$ cat config.mk
export PLATFORM = ihp-sg13g2
export DESIGN_NAME = simd_issue_arb_flat
export DESIGN_NICKNAME = d
export VERILOG_FILES = /design/src/rtl/simd_issue_arb_if.sv /design/src/rtl/simd_issue_arb.sv /design/src/flat_wrapper.sv
export SDC_FILE = /design/constraint.sdc
export NUM_CORES = 1
export LEC_CHECK = 0
export ABC_AREA = 0
export BUFFER_PORTS_ARGS = -buffer_cell sg13g2_buf_2
export CAP_MARGIN = 20
export CORE_MARGIN = 22
export CORE_UTILIZATION = 50
export CTS_CLUSTER_DIAMETER = 120
export DETAILED_ROUTE_END_ITERATION = 10
export GPL_TIMING_DRIVEN = 1
export PLACE_DENSITY_LB_ADDON = 0.05
export SLEW_MARGIN = 20
export SYNTH_ARGS = -nofsm -noshare
export SYNTH_HDL_FRONTEND = slang
export SYNTH_SLANG_ARGS = --single-unit
$ cat constraint.sdc
create_clock -name clk -period 2.22 [get_ports clk]
set_clock_uncertainty 0.1 [all_clocks]
set_input_delay 0.666 -clock clk [delete_from_list [all_inputs] [get_ports clk]]
set_output_delay 0.666 -clock clk [all_outputs]
set_load 0.02 [all_outputs]
$ cat src/rtl/simd_issue_arb_if.sv
// Request, SIMD-unit and result bundle for simd_issue_arb.
// The slave modport is the arbiter's view and the master modport is its environment's view.
interface simd_issue_arb_if #(
    parameter int TAG_W = 9
);
    logic [1:0]       req_vld;
    logic [1:0]       req_rdy;
    logic [12:0]      req_op0;
    logic [12:0]      req_op1;
    logic [67:0]      req_A0;
    logic [67:0]      req_A1;
    logic [67:0]      req_B0;
    logic [67:0]      req_B1;
    logic [TAG_W-1:0] req_tag0;
    logic [TAG_W-1:0] req_tag1;
    logic             blk;
    logic [1:0]       kill_req;
    logic             simd_en;
    logic [12:0]      simd_op;
    logic [67:0]      simd_A;
    logic [67:0]      simd_B;
    logic [67:0]      simd_res;
    logic             res_vld;
    logic             res_req;
    logic [TAG_W-1:0] res_tag;
    logic [67:0]      res_data;
    logic             idle;

    modport slave (
        input  req_vld, req_op0, req_op1, req_A0, req_A1, req_B0, req_B1,
               req_tag0, req_tag1, blk, kill_req, simd_res,
        output req_rdy, simd_en, simd_op, simd_A, simd_B,
               res_vld, res_req, res_tag, res_data, idle
    );

    modport master (
        output req_vld, req_op0, req_op1, req_A0, req_A1, req_B0, req_B1,
               req_tag0, req_tag1, blk, kill_req, simd_res,
        input  req_rdy, simd_en, simd_op, simd_A, simd_B,
               res_vld, res_req, res_tag, res_data, idle
    );
endinterface

$ cat src/rtl/simd_issue_arb.sv
// Two-port round-robin issue arbiter for a fixed-latency SIMD unit; result appears LAT+1 cycles after grant.
// Optional squash of in-flight ops per requester under macro SIMD_ARB_KILL_EN.
module simd_issue_arb #(
    parameter int TAG_W = 9,
    parameter int LAT   = 2
) (
    input  logic            clk,
    input  logic            rst,
    simd_issue_arb_if.slave bus
);
    localparam int NS = LAT + 1;

    logic             r_ptr;
    logic             r_simd_en;
    logic [12:0]      r_simd_op;
    logic [67:0]      r_simd_A;
    logic [67:0]      r_simd_B;
    logic [NS-1:0]    r_tv;
    logic [NS-1:0]    r_treq;
    logic [TAG_W-1:0] r_ttag [NS];

    logic [1:0]       w_kill;
    logic [1:0]       w_elig;
    logic [1:0]       w_rdy;
    logic             w_gidx;
    logic             w_gvld;
    logic [NS-1:0]    w_tv_live;

`ifdef SIMD_ARB_KILL_EN
    assign w_kill = bus.kill_req;
`else
    logic w_unused_kill;
    assign w_unused_kill = ^bus.kill_req;
    assign w_kill        = 2'b00;
`endif

    assign w_elig = bus.req_vld & ~w_kill;

    // ptr only breaks ties; a lone eligible requester always wins.
    always_comb begin
        w_rdy  = 2'b00;
        w_gidx = r_ptr;
        if (rst && !bus.blk) begin
            if (w_elig == 2'b11) begin
                w_gidx = r_ptr;
            end else begin
                w_gidx = w_elig[1];
            end
            w_rdy[w_gidx] = |w_elig;
        end
    end

    assign w_gvld = |w_rdy;

    always_comb begin
        w_tv_live = '0;
        for (int k = 0; k < NS; k++) begin
            w_tv_live[k] = r_tv[k] & ~w_kill[r_treq[k]];
        end
    end

    always_ff @(posedge clk or negedge rst) begin
        if (!rst) begin
            r_ptr     <= 1'b0;
            r_simd_en <= 1'b0;
            r_simd_op <= '0;
            r_simd_A  <= '0;
            r_simd_B  <= '0;
        end else begin
            r_simd_en <= w_gvld;
            if (w_gvld) begin
                r_ptr     <= ~w_gidx;
                r_simd_op <= w_gidx ? bus.req_op1 : bus.req_op0;
                r_simd_A  <= w_gidx ? bus.req_A1  : bus.req_A0;
                r_simd_B  <= w_gidx ? bus.req_B1  : bus.req_B0;
            end
        end
    end

    // Stage k holds the op granted k+1 cycles ago; the last stage lines up with simd_res.
    always_ff @(posedge clk or negedge rst) begin
        if (!rst) begin
            r_tv   <= '0;
            r_treq <= '0;
            for (int k = 0; k < NS; k++) begin
                r_ttag[k] <= '0;
            end
        end else begin
            r_tv[0]   <= w_gvld;
            r_treq[0] <= w_gidx;
            r_ttag[0] <= w_gidx ? bus.req_tag1 : bus.req_tag0;
            for (int k = 1; k < NS; k++) begin
                r_tv[k]   <= w_tv_live[k-1];
                r_treq[k] <= r_treq[k-1];
                r_ttag[k] <= r_ttag[k-1];
            end
        end
    end

    assign bus.req_rdy  = w_rdy;
    assign bus.simd_en  = r_simd_en;
    assign bus.simd_op  = r_simd_op;
    assign bus.simd_A   = r_simd_A;
    assign bus.simd_B   = r_simd_B;
    assign bus.res_vld  = w_tv_live[NS-1];
    assign bus.res_req  = r_treq[NS-1];
    assign bus.res_tag  = r_ttag[NS-1];
    assign bus.res_data = bus.simd_res;
    assign bus.idle     = ~(|r_tv) & ~r_simd_en;
endmodule

$ cat src/flat_wrapper.sv
// flat-port wrapper written by rule: the top's interface ports become plain ports
module simd_issue_arb_flat 
#(
    parameter int TAG_W = 9,
    parameter int LAT   = 2
)
  (clk, rst, bus_req_vld, bus_req_op0, bus_req_op1, bus_req_A0, bus_req_A1, bus_req_B0, bus_req_B1, bus_req_tag0, bus_req_tag1, bus_blk, bus_kill_req, bus_simd_res, bus_req_rdy, bus_simd_en, bus_simd_op, bus_simd_A, bus_simd_B, bus_res_vld, bus_res_req, bus_res_tag, bus_res_data, bus_idle);
  simd_issue_arb_if #(.TAG_W(TAG_W)) bus_i ();
  input  logic clk;
  input  logic rst;
  input wire logic [$bits(bus_i.req_vld)-1:0] bus_req_vld;
  input wire logic [$bits(bus_i.req_op0)-1:0] bus_req_op0;
  input wire logic [$bits(bus_i.req_op1)-1:0] bus_req_op1;
  input wire logic [$bits(bus_i.req_A0)-1:0] bus_req_A0;
  input wire logic [$bits(bus_i.req_A1)-1:0] bus_req_A1;
  input wire logic [$bits(bus_i.req_B0)-1:0] bus_req_B0;
  input wire logic [$bits(bus_i.req_B1)-1:0] bus_req_B1;
  input wire logic [$bits(bus_i.req_tag0)-1:0] bus_req_tag0;
  input wire logic [$bits(bus_i.req_tag1)-1:0] bus_req_tag1;
  input wire logic [$bits(bus_i.blk)-1:0] bus_blk;
  input wire logic [$bits(bus_i.kill_req)-1:0] bus_kill_req;
  input wire logic [$bits(bus_i.simd_res)-1:0] bus_simd_res;
  output wire logic [$bits(bus_i.req_rdy)-1:0] bus_req_rdy;
  output wire logic [$bits(bus_i.simd_en)-1:0] bus_simd_en;
  output wire logic [$bits(bus_i.simd_op)-1:0] bus_simd_op;
  output wire logic [$bits(bus_i.simd_A)-1:0] bus_simd_A;
  output wire logic [$bits(bus_i.simd_B)-1:0] bus_simd_B;
  output wire logic [$bits(bus_i.res_vld)-1:0] bus_res_vld;
  output wire logic [$bits(bus_i.res_req)-1:0] bus_res_req;
  output wire logic [$bits(bus_i.res_tag)-1:0] bus_res_tag;
  output wire logic [$bits(bus_i.res_data)-1:0] bus_res_data;
  output wire logic [$bits(bus_i.idle)-1:0] bus_idle;
  assign bus_i.req_vld = bus_req_vld;
  assign bus_i.req_op0 = bus_req_op0;
  assign bus_i.req_op1 = bus_req_op1;
  assign bus_i.req_A0 = bus_req_A0;
  assign bus_i.req_A1 = bus_req_A1;
  assign bus_i.req_B0 = bus_req_B0;
  assign bus_i.req_B1 = bus_req_B1;
  assign bus_i.req_tag0 = bus_req_tag0;
  assign bus_i.req_tag1 = bus_req_tag1;
  assign bus_i.blk = bus_blk;
  assign bus_i.kill_req = bus_kill_req;
  assign bus_i.simd_res = bus_simd_res;
  assign bus_req_rdy = bus_i.req_rdy;
  assign bus_simd_en = bus_i.simd_en;
  assign bus_simd_op = bus_i.simd_op;
  assign bus_simd_A = bus_i.simd_A;
  assign bus_simd_B = bus_i.simd_B;
  assign bus_res_vld = bus_i.res_vld;
  assign bus_res_req = bus_i.res_req;
  assign bus_res_tag = bus_i.res_tag;
  assign bus_res_data = bus_i.res_data;
  assign bus_idle = bus_i.idle;
  simd_issue_arb #(.TAG_W(TAG_W), .LAT(LAT)) u_core (.clk(clk), .rst(rst), .bus(bus_i));
endmodule
$ cat ihp-sg13g2_excerpts/config.mk
# Some lines of ihp-sg13g2/config.mk
# A value set with ?= is a default, which the design's own settings replace.
export DONT_USE_CELLS += \
sg13g2_lgcp_1 \
sg13g2_sighold \
sg13g2_slgcp_1 \
sg13g2_dfrbp_2
export CORE_MARGIN ?= 17.5
export PLACE_DENSITY ?= 0.65
export MIN_ROUTING_LAYER    ?= Metal2
export MAX_ROUTING_LAYER    ?= Metal5
$ cat ihp-sg13g2_excerpts/tech.lef
# Some lines of ihp-sg13g2/lef/sg13g2_tech.lef
LAYER Metal1
  TYPE ROUTING ;
  DIRECTION HORIZONTAL ;
  PITCH 0.42 ;
  WIDTH 0.16 ;
END Metal1
LAYER Metal2
  TYPE ROUTING ;
  DIRECTION VERTICAL ;
  PITCH 0.48 ;
  WIDTH 0.20 ;
END Metal2
LAYER Metal3
  TYPE ROUTING ;
  DIRECTION HORIZONTAL ;
  PITCH 0.42 ;
  WIDTH 0.20 ;
END Metal3
LAYER Metal4
  TYPE ROUTING ;
  DIRECTION VERTICAL ;
  PITCH 0.48 ;
  WIDTH 0.20 ;
END Metal4
LAYER Metal5
  TYPE ROUTING ;
  DIRECTION HORIZONTAL ;
  PITCH 0.42 ;
  WIDTH 0.20 ;
END Metal5
# Some lines of ihp-sg13g2/lef/sg13g2_stdcell.lef
SITE CoreSite
  CLASS CORE ;
  SIZE 0.48 BY 3.78 ;
END CoreSite
$ cat ihp-sg13g2_excerpts/setRC.tcl
# Some lines of ihp-sg13g2/setRC.tcl
# Resistance in kohm and capacitance in pF, per um of wire. Final timing uses extracted values instead.
set_layer_rc -layer Metal2 -resistance 2.53519E-03 -capacitance 1.69121E-04
set_layer_rc -layer Metal3 -resistance 1.54329E-03 -capacitance 1.82832E-04
set_layer_rc -layer Metal4 -resistance 6.31424E-04 -capacitance 1.66454E-04
set_layer_rc -layer Metal5 -resistance 6.84051E-04 -capacitance 8.57431E-05
set_wire_rc -signal -resistance 2.07259E-03 -capacitance 1.73072E-04
set_wire_rc -clock -resistance 2.48603E-03 -capacitance 1.44812E-04
$ cat ihp-sg13g2_excerpts/cells.lib
/* Parts of the Liberty data used for synthesis and timing (excerpt, values as in the source). It
   holds, for a selection of cell families, the type with the most total area after synthesis of the
   first run. Some cells of the worst setup path after synthesis of the first run are included.
   Delay tables are given for some arcs of that path, cut to the rows and columns near its slews and
   loads. The other tables are samples, cut to their first index points. Everything else is left
   out. */
/* ihp-sg13g2/lib/sg13g2_stdcell_typ_1p20V_25C.lib */
library (sg13g2_stdcell_typ_1p20V_25C) {
  delay_model : table_lookup;
  capacitive_load_unit (1,pf);
  leakage_power_unit : "1pW";
  time_unit : "1ns";
  voltage_unit : "1V";
  nom_temperature : 25;
  nom_voltage : 1.2;
  operating_conditions (sg13g2_stdcell_typ_1p20V_25C) {
    process : 1;
    temperature : 25;
    voltage : 1.2;
  }
  lu_table_template (TIMING_DELAY_7x7ds1) {
    variable_1 : input_net_transition;
    variable_2 : total_output_net_capacitance;
  }
  power_lut_template (passive_POWER_7x1ds1) {
    variable_1 : input_transition_time;
  }
  cell (sg13g2_a21oi_1) {
    area : 9.072;
    cell_leakage_power : 114.477;
    pin (Y) {
      direction : "output";
      function : "!((A1*A2)+B1)";
      max_capacitance : 0.3;
    }
    pin (A1) {
      direction : "input";
      capacitance : 0.00301392;
    }
    pin (A2) {
      direction : "input";
      capacitance : 0.00304949;
    }
    pin (B1) {
      direction : "input";
      capacitance : 0.00287829;
    }
  }
  cell (sg13g2_buf_2) {
    area : 9.072;
    pin (X) {
      direction : "output";
      function : "A";
      max_capacitance : 0.6;
      timing () {
        related_pin : "A";
        timing_sense : positive_unate;
        timing_type : combinational;
        cell_rise (TIMING_DELAY_7x7ds1) {
          index_1 ("0.0186, 0.0966");
          index_2 ("0.001, 0.0468");
          values ( \
            "0.0560683, 0.126202", \
            "0.0935084, 0.164723" \
          );
        }
      }
    }
    pin (A) {
      direction : "input";
      capacitance : 0.00261926;
    }
  }
  cell (sg13g2_buf_8) {
    area : 23.5872;
    pin (X) {
      direction : "output";
      function : "A";
      max_capacitance : 2.4;
      timing () {
        related_pin : "A";
        timing_sense : positive_unate;
        timing_type : combinational;
        cell_rise (TIMING_DELAY_7x7ds1) {
          index_1 ("0.0186, 0.0966");
          index_2 ("0.001, 0.1872, 0.312");
          values ( \
            "0.0558704, 0.128711, 0.172578", \
            "0.0936785, 0.167695, 0.211413" \
          );
        }
      }
    }
    pin (A) {
      direction : "input";
      capacitance : 0.00856578;
    }
  }
  cell (sg13g2_dfrbpq_1) {
    area : 48.9888;
    cell_leakage_power : 510.516;
    pin (Q) {
      direction : "output";
      function : "IQ";
      max_capacitance : 0.3;
    }
    pin (CLK) {
      direction : "input";
      capacitance : 0.00276968;
      internal_power () {
        rise_power (passive_POWER_7x1ds1) {
          index_1 ("0.0186, 0.0966");
          values ( \
            "0.0110468, 0.0106605" \
          );
        }
      }
    }
    pin (D) {
      direction : "input";
      capacitance : 0.00141962;
    }
    pin (RESET_B) {
      direction : "input";
      capacitance : 0.00508666;
    }
    ff (IQ,IQN) {
      clear : "RESET_B'";
      clocked_on : "CLK";
      next_state : "D";
    }
  }
  cell (sg13g2_inv_1) {
    area : 5.4432;
    cell_leakage_power : 63.0032;
    pin (Y) {
      direction : "output";
      function : "!(A)";
      max_capacitance : 0.3;
      timing () {
        related_pin : "A";
        timing_sense : negative_unate;
        timing_type : combinational;
        cell_fall (TIMING_DELAY_7x7ds1) {
          index_1 ("0.0186, 0.0966");
          index_2 ("0.001, 0.0234");
          values ( \
            "0.0198838, 0.0721482", \
            "0.0396842, 0.11785" \
          );
        }
      }
    }
    pin (A) {
      direction : "input";
      capacitance : 0.00286745;
    }
  }
  cell (sg13g2_nor2_1) {
    area : 7.2576;
    pin (Y) {
      direction : "output";
      function : "!(A+B)";
      max_capacitance : 0.3;
      timing () {
        related_pin : "A";
        timing_sense : negative_unate;
        timing_type : combinational;
        cell_rise (TIMING_DELAY_7x7ds1) {
          index_1 ("0.0186, 0.0966, 0.174");
          index_2 ("0.001, 0.0234");
          values ( \
            "0.0419479, 0.172917", \
            "0.0656106, 0.20404", \
            "0.078468, 0.231196" \
          );
        }
      }
    }
    pin (A) {
      direction : "input";
      capacitance : 0.00304068;
    }
    pin (B) {
      direction : "input";
      capacitance : 0.00291906;
    }
  }
  cell (sg13g2_nor2b_2) {
    area : 12.7008;
    pin (Y) {
      direction : "output";
      function : "!(A+!B_N)";
      max_capacitance : 0.6;
      timing () {
        related_pin : "B_N";
        timing_sense : positive_unate;
        timing_type : combinational;
        cell_rise (TIMING_DELAY_7x7ds1) {
          index_1 ("0.0186, 0.0966");
          index_2 ("0.001, 0.0468");
          values ( \
            "0.0785573, 0.213982", \
            "0.116584, 0.252127" \
          );
        }
      }
    }
    pin (A) {
      direction : "input";
      capacitance : 0.00567165;
    }
    pin (B_N) {
      direction : "input";
      capacitance : 0.00268047;
    }
  }
}
* Use of the excerpt's cells after synthesis of the first run *
cells by type
  cell                           number  area of all instances (um^2)
  dfrbpq_1                       183     8965.0
  a21oi_1                        298     2703.5
  inv_1                          301     1638.4
  buf_8                          31      731.2
  buf_2                          42      381.0
  nor2_1                         2       14.5
  nor2b_2                        1       12.7
  types not in the excerpt (13)  440     4740.8
  total                          1298    19187.1

* Cell delays on the worst setup path before layout of the first run *
No wires, ideal clock.

start of the path
  path type = input to output
  input arrival = 0.6660 ns

arcs
  cell     pins      edge in and out  input slew (ns)  load (pF)  arc delay (ns)
  nor2b_2  B_N -> Y  rise -> rise     0.0000           0.0087     0.0923
  buf_8    A -> X    rise -> rise     0.0544           0.0379     0.0877
  buf_8    A -> X    rise -> rise     0.0337           0.0266     0.0732
  buf_2    A -> X    rise -> rise     0.0274           0.0308     0.1060
  inv_1    A -> Y    rise -> fall     0.0731           0.0031     0.0402
  nor2_1   A -> Y    fall -> rise     0.0266           0.0200     0.1561

end of the path
  arrival time = 1.2215 ns
  required time = 1.4540 ns
  slack = 0.2325 ns

==> summary.md, run 1 <==
| Metric | Value |
|---|---|
| Placement Setup Slack | `-0.01437 ns` |
| Cells after synthesis | `1298` |
| GRT overflow | `0` |
| Max FO, Critical Path | `5` |
| Fmax | `478.8 MHz` |
| Power Total | `10.70 mW` |
| Worst EP required | `1.45 ns` |
| Post-CTS setup buffers | `0` |
| CTS Root Cell | `buf_8` |
| Final Hold Vio Count | `0` |
| Worst slew margin | `0.8462` |
| Pwr/cell area | `439.7 nW/µm²` |
| Share of cells above drive strength 1 | `0.3142` |
| Synth top area share | `0.4672` |
| Post-CTS Hold Fix Bufs | `0` |
| Worst Path Arrival | `1.32 ns` |
| Startpoint Class | `primary input` |
| Syn. warnings | `1` |
| Net count, final | `2249` |
| Vias | `10750` |
| CTS Buf Count | `49` |
| Synth unique cells | `20` |
| N_taps | `0` |
| Slew @ Worst Pin | `0.3856 ns` |
| Max Cap Viol | `0` |
| Post-synth net total | `1689` |
| Setup WS post-layout | `0.1317 ns` |
| CTS tree | `built` |
| Area contributors post-synth | `dfrbpq_1 47%, a21oi_1 14%, inv_1 8.5%` |
| Hold WC Path Type | `reg -> reg` |
| Vias in the first global route | `11070` |
| Yosys top cell by area | `dfrbpq_1` |
| Reg2Reg Setup Slack | `0.84 ns` |
| Post-route ant nets | `0` |
| IO Pins | `623` |
| Std-Cell Rows | `51` |
| Worst Hold End | `u_core.bus.res_tag[0]$_DFF_PN0_` |
| Reg2reg end | `u_core.bus.simd_B[42]$_DFFE_PN0P_` |
| Via/cell ratio | `5.766` |
| Core Box Area | `37750 µm²` |
| Largest net degree at the start of global routing | `17` |
| Global-route wire length before repair | `81960 µm` |
| Initial antenna violation count | `0` |
| Die Ht | `239.9 µm` |
| Synth Cell Area | `19190 µm²` |
| CTS Buffer Depth | `3` |
| RD Place Congestion | `0.6352` |
| Dpl cells | `1807` |
| Sum of negative setup slack | `0 ns` |
| Hold_sp | `u_core.r_ttag[9]$_DFF_PN0_` |
| RR Startpoint | `u_core.r_ptr$_DFFE_PN0P_` |
| Mapped Avg Cell Area | `14.79 µm²` |
| CTS H-Tree Depth | `5` |
| Max-fanout violation count | `1` |
| Unrepaired setup endpoints after global routing | `no` |
| Crit. End Element | `output port` |
| Layout area overhead | `26.84%` |
| DP HPWL | `47770 µm` |
| WL/cell | `30.58 µm` |
| Buffers on Ports | `484` |
| LEAKAGE | `1006 nW` |
| Worst-path clk slew | `0.03 ns` |
| Post-route insts no fill | `1865` |
| First DRT Iteration DRCs | `711` |
| Seq/Total Area, Yosys | `0.4672` |
| Slew Viols, Final | `0` |
| # fillers | `2012` |
| Reg2Reg Depth | `5` |
| # DRC | `0` |
| Initial Utilization | `0.5084` |
| Setup violators final | `0` |
| Clock insertion delay at the later pin of the skew report | `0.37 ns` |
| Post-CTS sizing | `0` |
| Die area | `57560 µm²` |
| Synthesized flop and latch total | `183` |
| CP Class | `in -> out` |
| Antenna diode count | `0` |
| Chip width | `239.9 µm` |
| Post-layout min period | `2.088 ns` |
| Run status | `finished with violations` |
| Final WL | `57040 µm` |
| Clock sink count | `183` |
| Drt first pass iters | `5` |
| Fin crit share | `0.9407` |
| Cells on Worst Hold Path | `0` |
| VDD IR max | `0.009159 V` |
| GRT Total Usage | `0.1269` |
| Failing checks | `max-fanout violations` |
| Finished Core Util | `0.6448` |
==> final cells by class <==
class | instances | area, µm² | share of cell area
clock buffers | 49 | 1504 | 0.06179
clock inverters | 9 | 48.99 | 0.002012
inverters | 302 | 1649 | 0.06775
multi-input cells | 617 | 5969 | 0.2452
flip-flops and latches | 183 | 8965 | 0.3683
repair buffers | 705 | 6207 | 0.2550
==> registers in the layout, indices dropped and copies added, names as in the netlist <==
name / flops
u_core.bus.res_tag: 9
u_core.bus.simd_B: 68
u_core.bus.simd_A: 68
u_core.r_treq: 3
u_core.r_ttag: 18
u_core.r_ptr: 1
u_core.bus.simd_op: 13
u_core.r_tv: 3
==> logic make-up (layout without fill, tap and decap cells) <==
logic type	count (synthesis)	after routing	share of synthesized area
mux	9	9	0.008511
compound gates	600	600	0.2981
simple gates	8	8	0.004161
buf+inv	498	1065	0.2219
flops	183	183	0.4672
==> critical path, cell delays in order <==
cell and delay (ns):
buf_2 0.10, nor2b_2 0.18, nand2b_2 0.10, inv_1 0.05, and2_1 0.10, buf_2 0.12
==> synth_stat cells (all sizes together) <==
master	instances
mux2	9
inv	302
buf	196
o21ai	150
a22oi	149
a21oi	299
dfrbpq	183
nor3	1
nor2	3
nand2b	1
a21o	2
and2	2
nor2b	1
==> worst max-delay path by stage <==
stage	slack (ns)	from	cells after the start	end
after global routing	0.05	rst	6	bus_req_rdy[0]
after CTS	0.11	rst	6	bus_req_rdy[0]
final	0.13	rst	6	bus_req_rdy[0]
after detailed placement	-0.01	rst	10	u_core.bus.simd_A[2]$_DFFE_PN0P_
after floorplan	0.23	rst	6	bus_req_rdy[1]
after global placement	0.02	rst	6	u_core.bus.simd_A[5]$_DFFE_PN0P_
==> placed cells by master (no fill, tap or decap) <==
cell type and count:
buf_16 16, a21oi_1 298, nor3_1 1, o21ai_1 150
a22oi_1 149, and2_1 2, nor2_1 2, buf_4 7
buf_1 173, inv_1 310, inv_4 1, nor2_2 1
buf_2 519, nor2b_2 1, dfrbpq_1 183, nand2b_2 1
a21o_1 2, a21oi_2 1, buf_8 39, mux2_1 9
==> per-layer routing <==
| layer | wire length (µm) | up-vias | GRT usage |
|---|---|---|---|
| Metal1 | - | 5509 | - |
| Metal4 | 2410 | 2 | 0.007275 |
| Metal2 | 28230 | 4924 | 0.3030 |
| Metal5 | 14 | - | 0 |
| Metal3 | 26390 | 318 | 0.2080 |
==> power by group <==
part / internal (mW) / switching [mW] / total (mW)
sequential: 5.12 / 0.183 / 5.31
clock: 2.15 / 1.10 / 3.25
combinational: 0.858 / 1.29 / 2.15
==> per-stage QoR <==
| step | hold WS [ns] | instance area [µm²] |
|---|---|---|
| after floorplan | 0.08358 | 19190 |
| after global placement | 0.08391 | 22780 |
| after detailed placement | 0.08422 | 22790 |
| after CTS | 0.08675 | 24340 |
| after global routing | 0.08691 | 24340 |
| final | 0.08888 | 24340 |
Power figures use the tool's default switching activity.
==> inputs of run 2 (changes only) <==
--- a/config.mk
+++ b/config.mk
@@ -13,7 +13,8 @@
 export CTS_CLUSTER_DIAMETER = 120
 export DETAILED_ROUTE_END_ITERATION = 10
 export GPL_TIMING_DRIVEN = 1
-export PLACE_DENSITY_LB_ADDON = 0.05
+export PLACE_DENSITY = 0.94
+export SETUP_SLACK_MARGIN = 0.2
 export SLEW_MARGIN = 20
 export SYNTH_ARGS = -nofsm -noshare
 export SYNTH_HDL_FRONTEND = slang
==> run 2 against run 1 <==
Against the previous run:
- the flow still finishes with violations (max-fanout violations)
- combinational power grew 2%
- worst hold slack hardly changed
- cell count rose by 0.75%
- register-to-register slack better by 0.07 ns
- sequential cell count stayed put
- critical path type unchanged
- critical endpoint unchanged
==> summary.md, run 2 (synthesized netlist as in run 1, its figures left out) <==
| Metric | Value |
|---|---|
| GRT overflow | `0` |
| GRT Total Usage | `0.1322` |
| CP bufs+invs | `3` |
| N_taps | `0` |
| Worst EP required | `1.45 ns` |
| Startpoint Class | `primary input` |
| Core Box Area | `37750 µm²` |
| CTS Buffer Depth | `3` |
| IO Pins | `623` |
| Worst Path Arrival | `1.21 ns` |
| Worst-path clk slew | `0.03 ns` |
| Buffers on Ports | `484` |
| Crit. End Element | `output port` |
| Vias in the first global route | `11640` |
| LEAKAGE | `1054 nW` |
| Hold WC Path Type | `reg -> reg` |
| RD Place Congestion | `0.6542` |
| Clock insertion delay at the later pin of the skew report | `0.37 ns` |
| Layout area overhead | `27.73%` |
| Vias | `11850` |
| Critical path's slowest cell | `nor2b_2` |
| Worst slew margin | `0.8903` |
| Fin area | `24510 µm²` |
| Chip width | `239.9 µm` |
| Slew @ Worst Pin | `0.2749 ns` |
| Global-route wire length before repair | `86880 µm` |
| CTS H-Tree Depth | `5` |
| Max FO, Critical Path | `3` |
| Max-fanout violation count | `1` |
| Dpl cells | `1818` |
| Setup violators final | `0` |
| Via/cell ratio | `6.305` |
| Run status | `finished with violations` |
| CP Class | `in -> out` |
| Fin crit share | `0.8892` |
| Die area | `57560 µm²` |
| VDD IR max | `0.009077 V` |
| DP HPWL | `47810 µm` |
| Kind of cell adding the most delay to the critical path | `simple AND/OR/NAND/NOR gates` |
| Final WL | `59820 µm` |
| Power Total | `10.81 mW` |
| Commonest non-fill, non-tap cell in the layout | `buf_2` |
| Final Hold Vio Count | `0` |
| Crit-path max cell delay | `0.13 ns` |
| Routed wl Metal3 | `27650 µm` |
| Fmax | `506.6 MHz` |
| Failing checks | `max-fanout violations` |
| DRT Metal2 WL | `27470 µm` |
| Die Ht | `239.9 µm` |
| CTS Root Cell | `buf_8` |
| Antenna diode count | `0` |
| Net count, final | `2263` |
| Max Cap Viol | `0` |
| Cell Area, Placed | `22920 µm²` |
| Most frequent cells in the layout | `513 x buf_2, 310 x inv_1, 298 x a21oi_1, 186 x buf_1, 183 x dfrbpq_1` |
| WL/cell | `31.83 µm` |
| Largest net degree at the start of global routing | `17` |
| Cells on Worst Hold Path | `0` |
| Clock sink count | `183` |
| CTS tree | `built` |
| Initial Utilization | `0.5084` |
| Pwr/cell area | `441.0 nW/µm²` |
| Post-layout min period | `1.974 ns` |
| # DRC | `0` |
| Post-route ant nets | `0` |
| Drt first pass iters | `5` |
| Post-route insts no fill | `1879` |
| Share of cells above drive strength 1 | `0.3129` |
| Initial antenna violation count | `0` |
| WP depth | `6` |
| First DRT Iteration DRCs | `1202` |
| Slew Viols, Final | `0` |
| Cells along the critical path | `buf_4, nor2b_2, nand2b_2, inv_1, and2_2, buf_8` |
| CTS Buf Count | `49` |
| Sum of negative setup slack | `0 ns` |
| Reg2Reg Depth | `6` |
| DR WL Metal4 | `4590 µm` |
| Std-Cell Rows | `51` |
| Unrepaired setup endpoints after global routing | `no` |
==> run 2: cell type report <==
cell class / count / area, µm²
fill: 1707 / 13240
sequential: 183 / 8965
timing repair buffer: 719 / 6376
multi-input combinational: 617 / 5971
inverter: 302 / 1649
clock buffer: 49 / 1504
clock inverter: 9 / 48.99
==> run 2: through the flow <==
stage / setup WS (ns) / util / hold WS, ns
floorplan: 0.2325 / - / 0.08358
global placement: 0.08895 / 0.6070 / 0.08385
detailed placement: 0.03872 / 0.6070 / 0.08422
CTS: 0.2169 / 0.6487 / 0.07750
global route: 0.2029 / 0.6493 / 0.09675
finish: 0.2460 / 0.6493 / 0.08840
==> run 2: final timing paths <==
check                                             from                           endpoint  slack [ns]
max reg2reg                   u_core.r_ptr$_DFFE_PN0P_  u_core.bus.simd_B[19]$_DFFE_PN0P_        0.91
min                        u_core.r_ttag[24]$_DFF_PN0_        u_core.r_ttag[15]$_DFF_PN0_        0.09
max                                                rst                     bus_req_rdy[0]        0.25
min in group asynchronous                          rst  u_core.bus.simd_B[17]$_DFFE_PN0P_        0.56
min reg2reg                u_core.r_ttag[24]$_DFF_PN0_        u_core.r_ttag[15]$_DFF_PN0_        0.09
max in group asynchronous                          rst  u_core.bus.simd_B[65]$_DFFE_PN0P_        0.47
==> run 2: layer usage <==
layer   GRT usage  share of wire
Metal2     0.3096           0.46
Metal3     0.2166           0.46
Metal4    0.01364          0.077
Metal5          0         0.0018
==> run 2: what timing repair did <==
item                                    CTS  global route
gates resized for setup                   0             5
endpoints found under the hold margin     0             0
hold buffers                              0             0
setup buffers                             3             0
endpoints found under the setup margin    1             2
==> run 2: where the power goes <==
group / switching, mW / internal, mW
combinational: 1.33 / 0.863
sequential: 0.213 / 5.12
clock: 1.13 / 2.15
==> inputs of run 3 (changes only) <==
--- a/config.mk
+++ b/config.mk
@@ -8,6 +8,7 @@
 export ABC_AREA = 0
 export BUFFER_PORTS_ARGS = -buffer_cell sg13g2_buf_2
 export CAP_MARGIN = 20
+export CORE_ASPECT_RATIO = 0.6
 export CORE_MARGIN = 22
 export CORE_UTILIZATION = 50
 export CTS_CLUSTER_DIAMETER = 120
@@ -15,6 +16,8 @@
 export GPL_TIMING_DRIVEN = 1
 export PLACE_DENSITY = 0.94
 export SETUP_SLACK_MARGIN = 0.2
+export SKIP_CTS_REPAIR_TIMING = 1
+export SKIP_LAST_GASP = 1
 export SLEW_MARGIN = 20
 export SYNTH_ARGS = -nofsm -noshare
 export SYNTH_HDL_FRONTEND = slang
==> run 3 against run 2 <==
Against the previous run:
- the run still ends with max-fanout violations unresolved
- design area grew 0.20%
- clock power shrank 2%
- largest power group unchanged
- global-route usage grew 0.79 points
- via count grew 0.56%
- largest cell class unchanged
- sequential power is essentially flat
- highest routed layer unchanged
- sequential cell count is the same
- clock-buffer cell count is the same
==> summary.md, run 3 (synthesized netlist as in run 1, its figures left out) <==
| Metric | Value |
|---|---|
| Antenna diode count | `0` |
| CTS H-Tree Depth | `5` |
| Max FO, Critical Path | `2` |
| Failing checks | `max-fanout violations` |
| Crit. End Element | `output port` |
| CTS Buf Count | `49` |
| Fin area | `24560 µm²` |
| Hold WC Path Type | `reg -> reg` |
| Drt first pass iters | `7` |
| IO Pins | `623` |
| Chip width | `296.9 µm` |
| Finished Core Util | `0.6599` |
| Crit-path max cell delay | `0.13 ns` |
| Cells along the critical path | `buf_4, nor2b_2, nand2b_2, inv_1, and2_2, buf_8` |
| Post-route insts no fill | `1883` |
| Most frequent cells in the layout | `506 x buf_2, 310 x inv_1, 298 x a21oi_1, 195 x buf_1, 183 x dfrbpq_1` |
| # DRC | `0` |
| Largest net degree at the start of global routing | `17` |
| VDD IR max | `0.004480 V` |
| Slew @ Worst Pin | `0.3047 ns` |
| Buffers on Ports | `484` |
| Initial Utilization | `0.5156` |
| Max-fanout violation count | `1` |
| RD Place Congestion | `0.6596` |
| Sum of negative setup slack | `0 ns` |
| Worst EP required | `1.45 ns` |
| Dpl cells | `1823` |
| Vias in the first global route | `11760` |
| Power Total | `10.83 mW` |
| Fmax | `506.7 MHz` |
| Pwr/cell area | `440.7 nW/µm²` |
| Die Ht | `195.8 µm` |
| Die area | `58130 µm²` |
| N_taps | `0` |
| Final WL | `64520 µm` |
| Unrepaired setup endpoints after global routing | `no` |
| Post-route ant nets | `0` |
| LEAKAGE | `1015 nW` |
| Worst slew margin | `0.8785` |
| Worst-path clk slew | `0.03 ns` |
| Core Box Area | `37220 µm²` |
| Setup WS post-layout | `0.2463 ns` |
| Hold Slack | `0.08954 ns` |
| Post-layout min period | `1.974 ns` |
| Layout area overhead | `27.98%` |
| GRT Total Usage | `0.1400` |
| CTS Root Cell | `buf_8` |
| Initial antenna violation count | `0` |
| DP HPWL | `52130 µm` |
| Commonest non-fill, non-tap cell in the layout | `buf_2` |
| Vias | `11910` |
| Kind of cell adding the most delay to the critical path | `simple AND/OR/NAND/NOR gates` |
| Placement Setup Slack | `0.07527 ns` |
| Max Cap Viol | `0` |
| GRT overflow | `0` |
| Setup violators final | `0` |
| Final Hold Vio Count | `0` |
| Worst Path Arrival | `1.21 ns` |
| Critical path's slowest cell | `nor2b_2` |
| CTS tree | `built` |
| Slew Viols, Final | `0` |
| CP Class | `in -> out` |
| WL/cell | `34.26 µm` |
| Share of cells above drive strength 1 | `0.3096` |
| CP bufs+invs | `3` |
| Cell Area, Placed | `22970 µm²` |
| Clock insertion delay at the later pin of the skew report | `0.37 ns` |
| Clock sink count | `183` |
| Net count, final | `2267` |
| Run status | `finished with violations` |
| Startpoint Class | `primary input` |
| Fin crit share | `0.8890` |
| Via/cell ratio | `6.327` |
| First DRT Iteration DRCs | `1326` |
| CTS Buffer Depth | `3` |
| Std-Cell Rows | `39` |
| Global-route wire length before repair | `92350 µm` |
run 3: changes by cell type in the layout (fill, tap and decap cells not counted):
cell,delta
buf_8,+2
buf_1,+9
buf_2,-7
run 3: area by class of cell:
cell class	instances	area (µm²)
fillers	1692	12660
flip-flops and latches	183	8965
repair buffers	723	6425
multi-input cells	617	5971
inverters	302	1649
clock buffers	49	1504
clock inverters	9	48.99
run 3: layer usage:
metal,vias up,GRT usage,routed length [µm]
Metal5,-,0.001933,334
Metal4,29,0.01494,5082
Metal3,774,0.2246,28740
Metal2,5575,0.3313,30360
Metal1,5535,-,-
run 3: where the power goes:
group          switching, mW  internal [mW]  total [mW]
clock                   1.05           2.15        3.21
sequential             0.238           5.13        5.36
combinational           1.38          0.875        2.26
total                   2.67           8.15        10.8
run 3: final timing paths:
| path | depth (start not counted) | endpoint | start | slack [ns] |
|---|---|---|---|---|
| worst max-delay path | 6 | bus_req_rdy[0] | rst | 0.25 |
| worst min-delay path | 0 | u_core.r_ttag[9]$_DFF_PN0_ | u_core.r_ttag[18]$_DFF_PN0_ | 0.09 |
| worst max register to register | 6 | u_core.bus.simd_op[9]$_DFFE_PN0P_ | u_core.r_ptr$_DFFE_PN0P_ | 0.93 |
| worst min register to register | 0 | u_core.r_ttag[9]$_DFF_PN0_ | u_core.r_ttag[18]$_DFF_PN0_ | 0.09 |
| max in group asynchronous | 5 | u_core.bus.simd_A[7]$_DFFE_PN0P_ | rst | 0.53 |
| min in group asynchronous | 2 | u_core.bus.simd_A[50]$_DFFE_PN0P_ | rst | 0.55 |
run 3: worst reg2reg max path, stage delays in order (launching register included):
cell and delay (ns):
dfrbpq_1 0.21, a21oi_2 0.12, buf_8 0.12, buf_1 0.09
buf_1 0.20, o21ai_1 0.15, a22oi_1 0.15
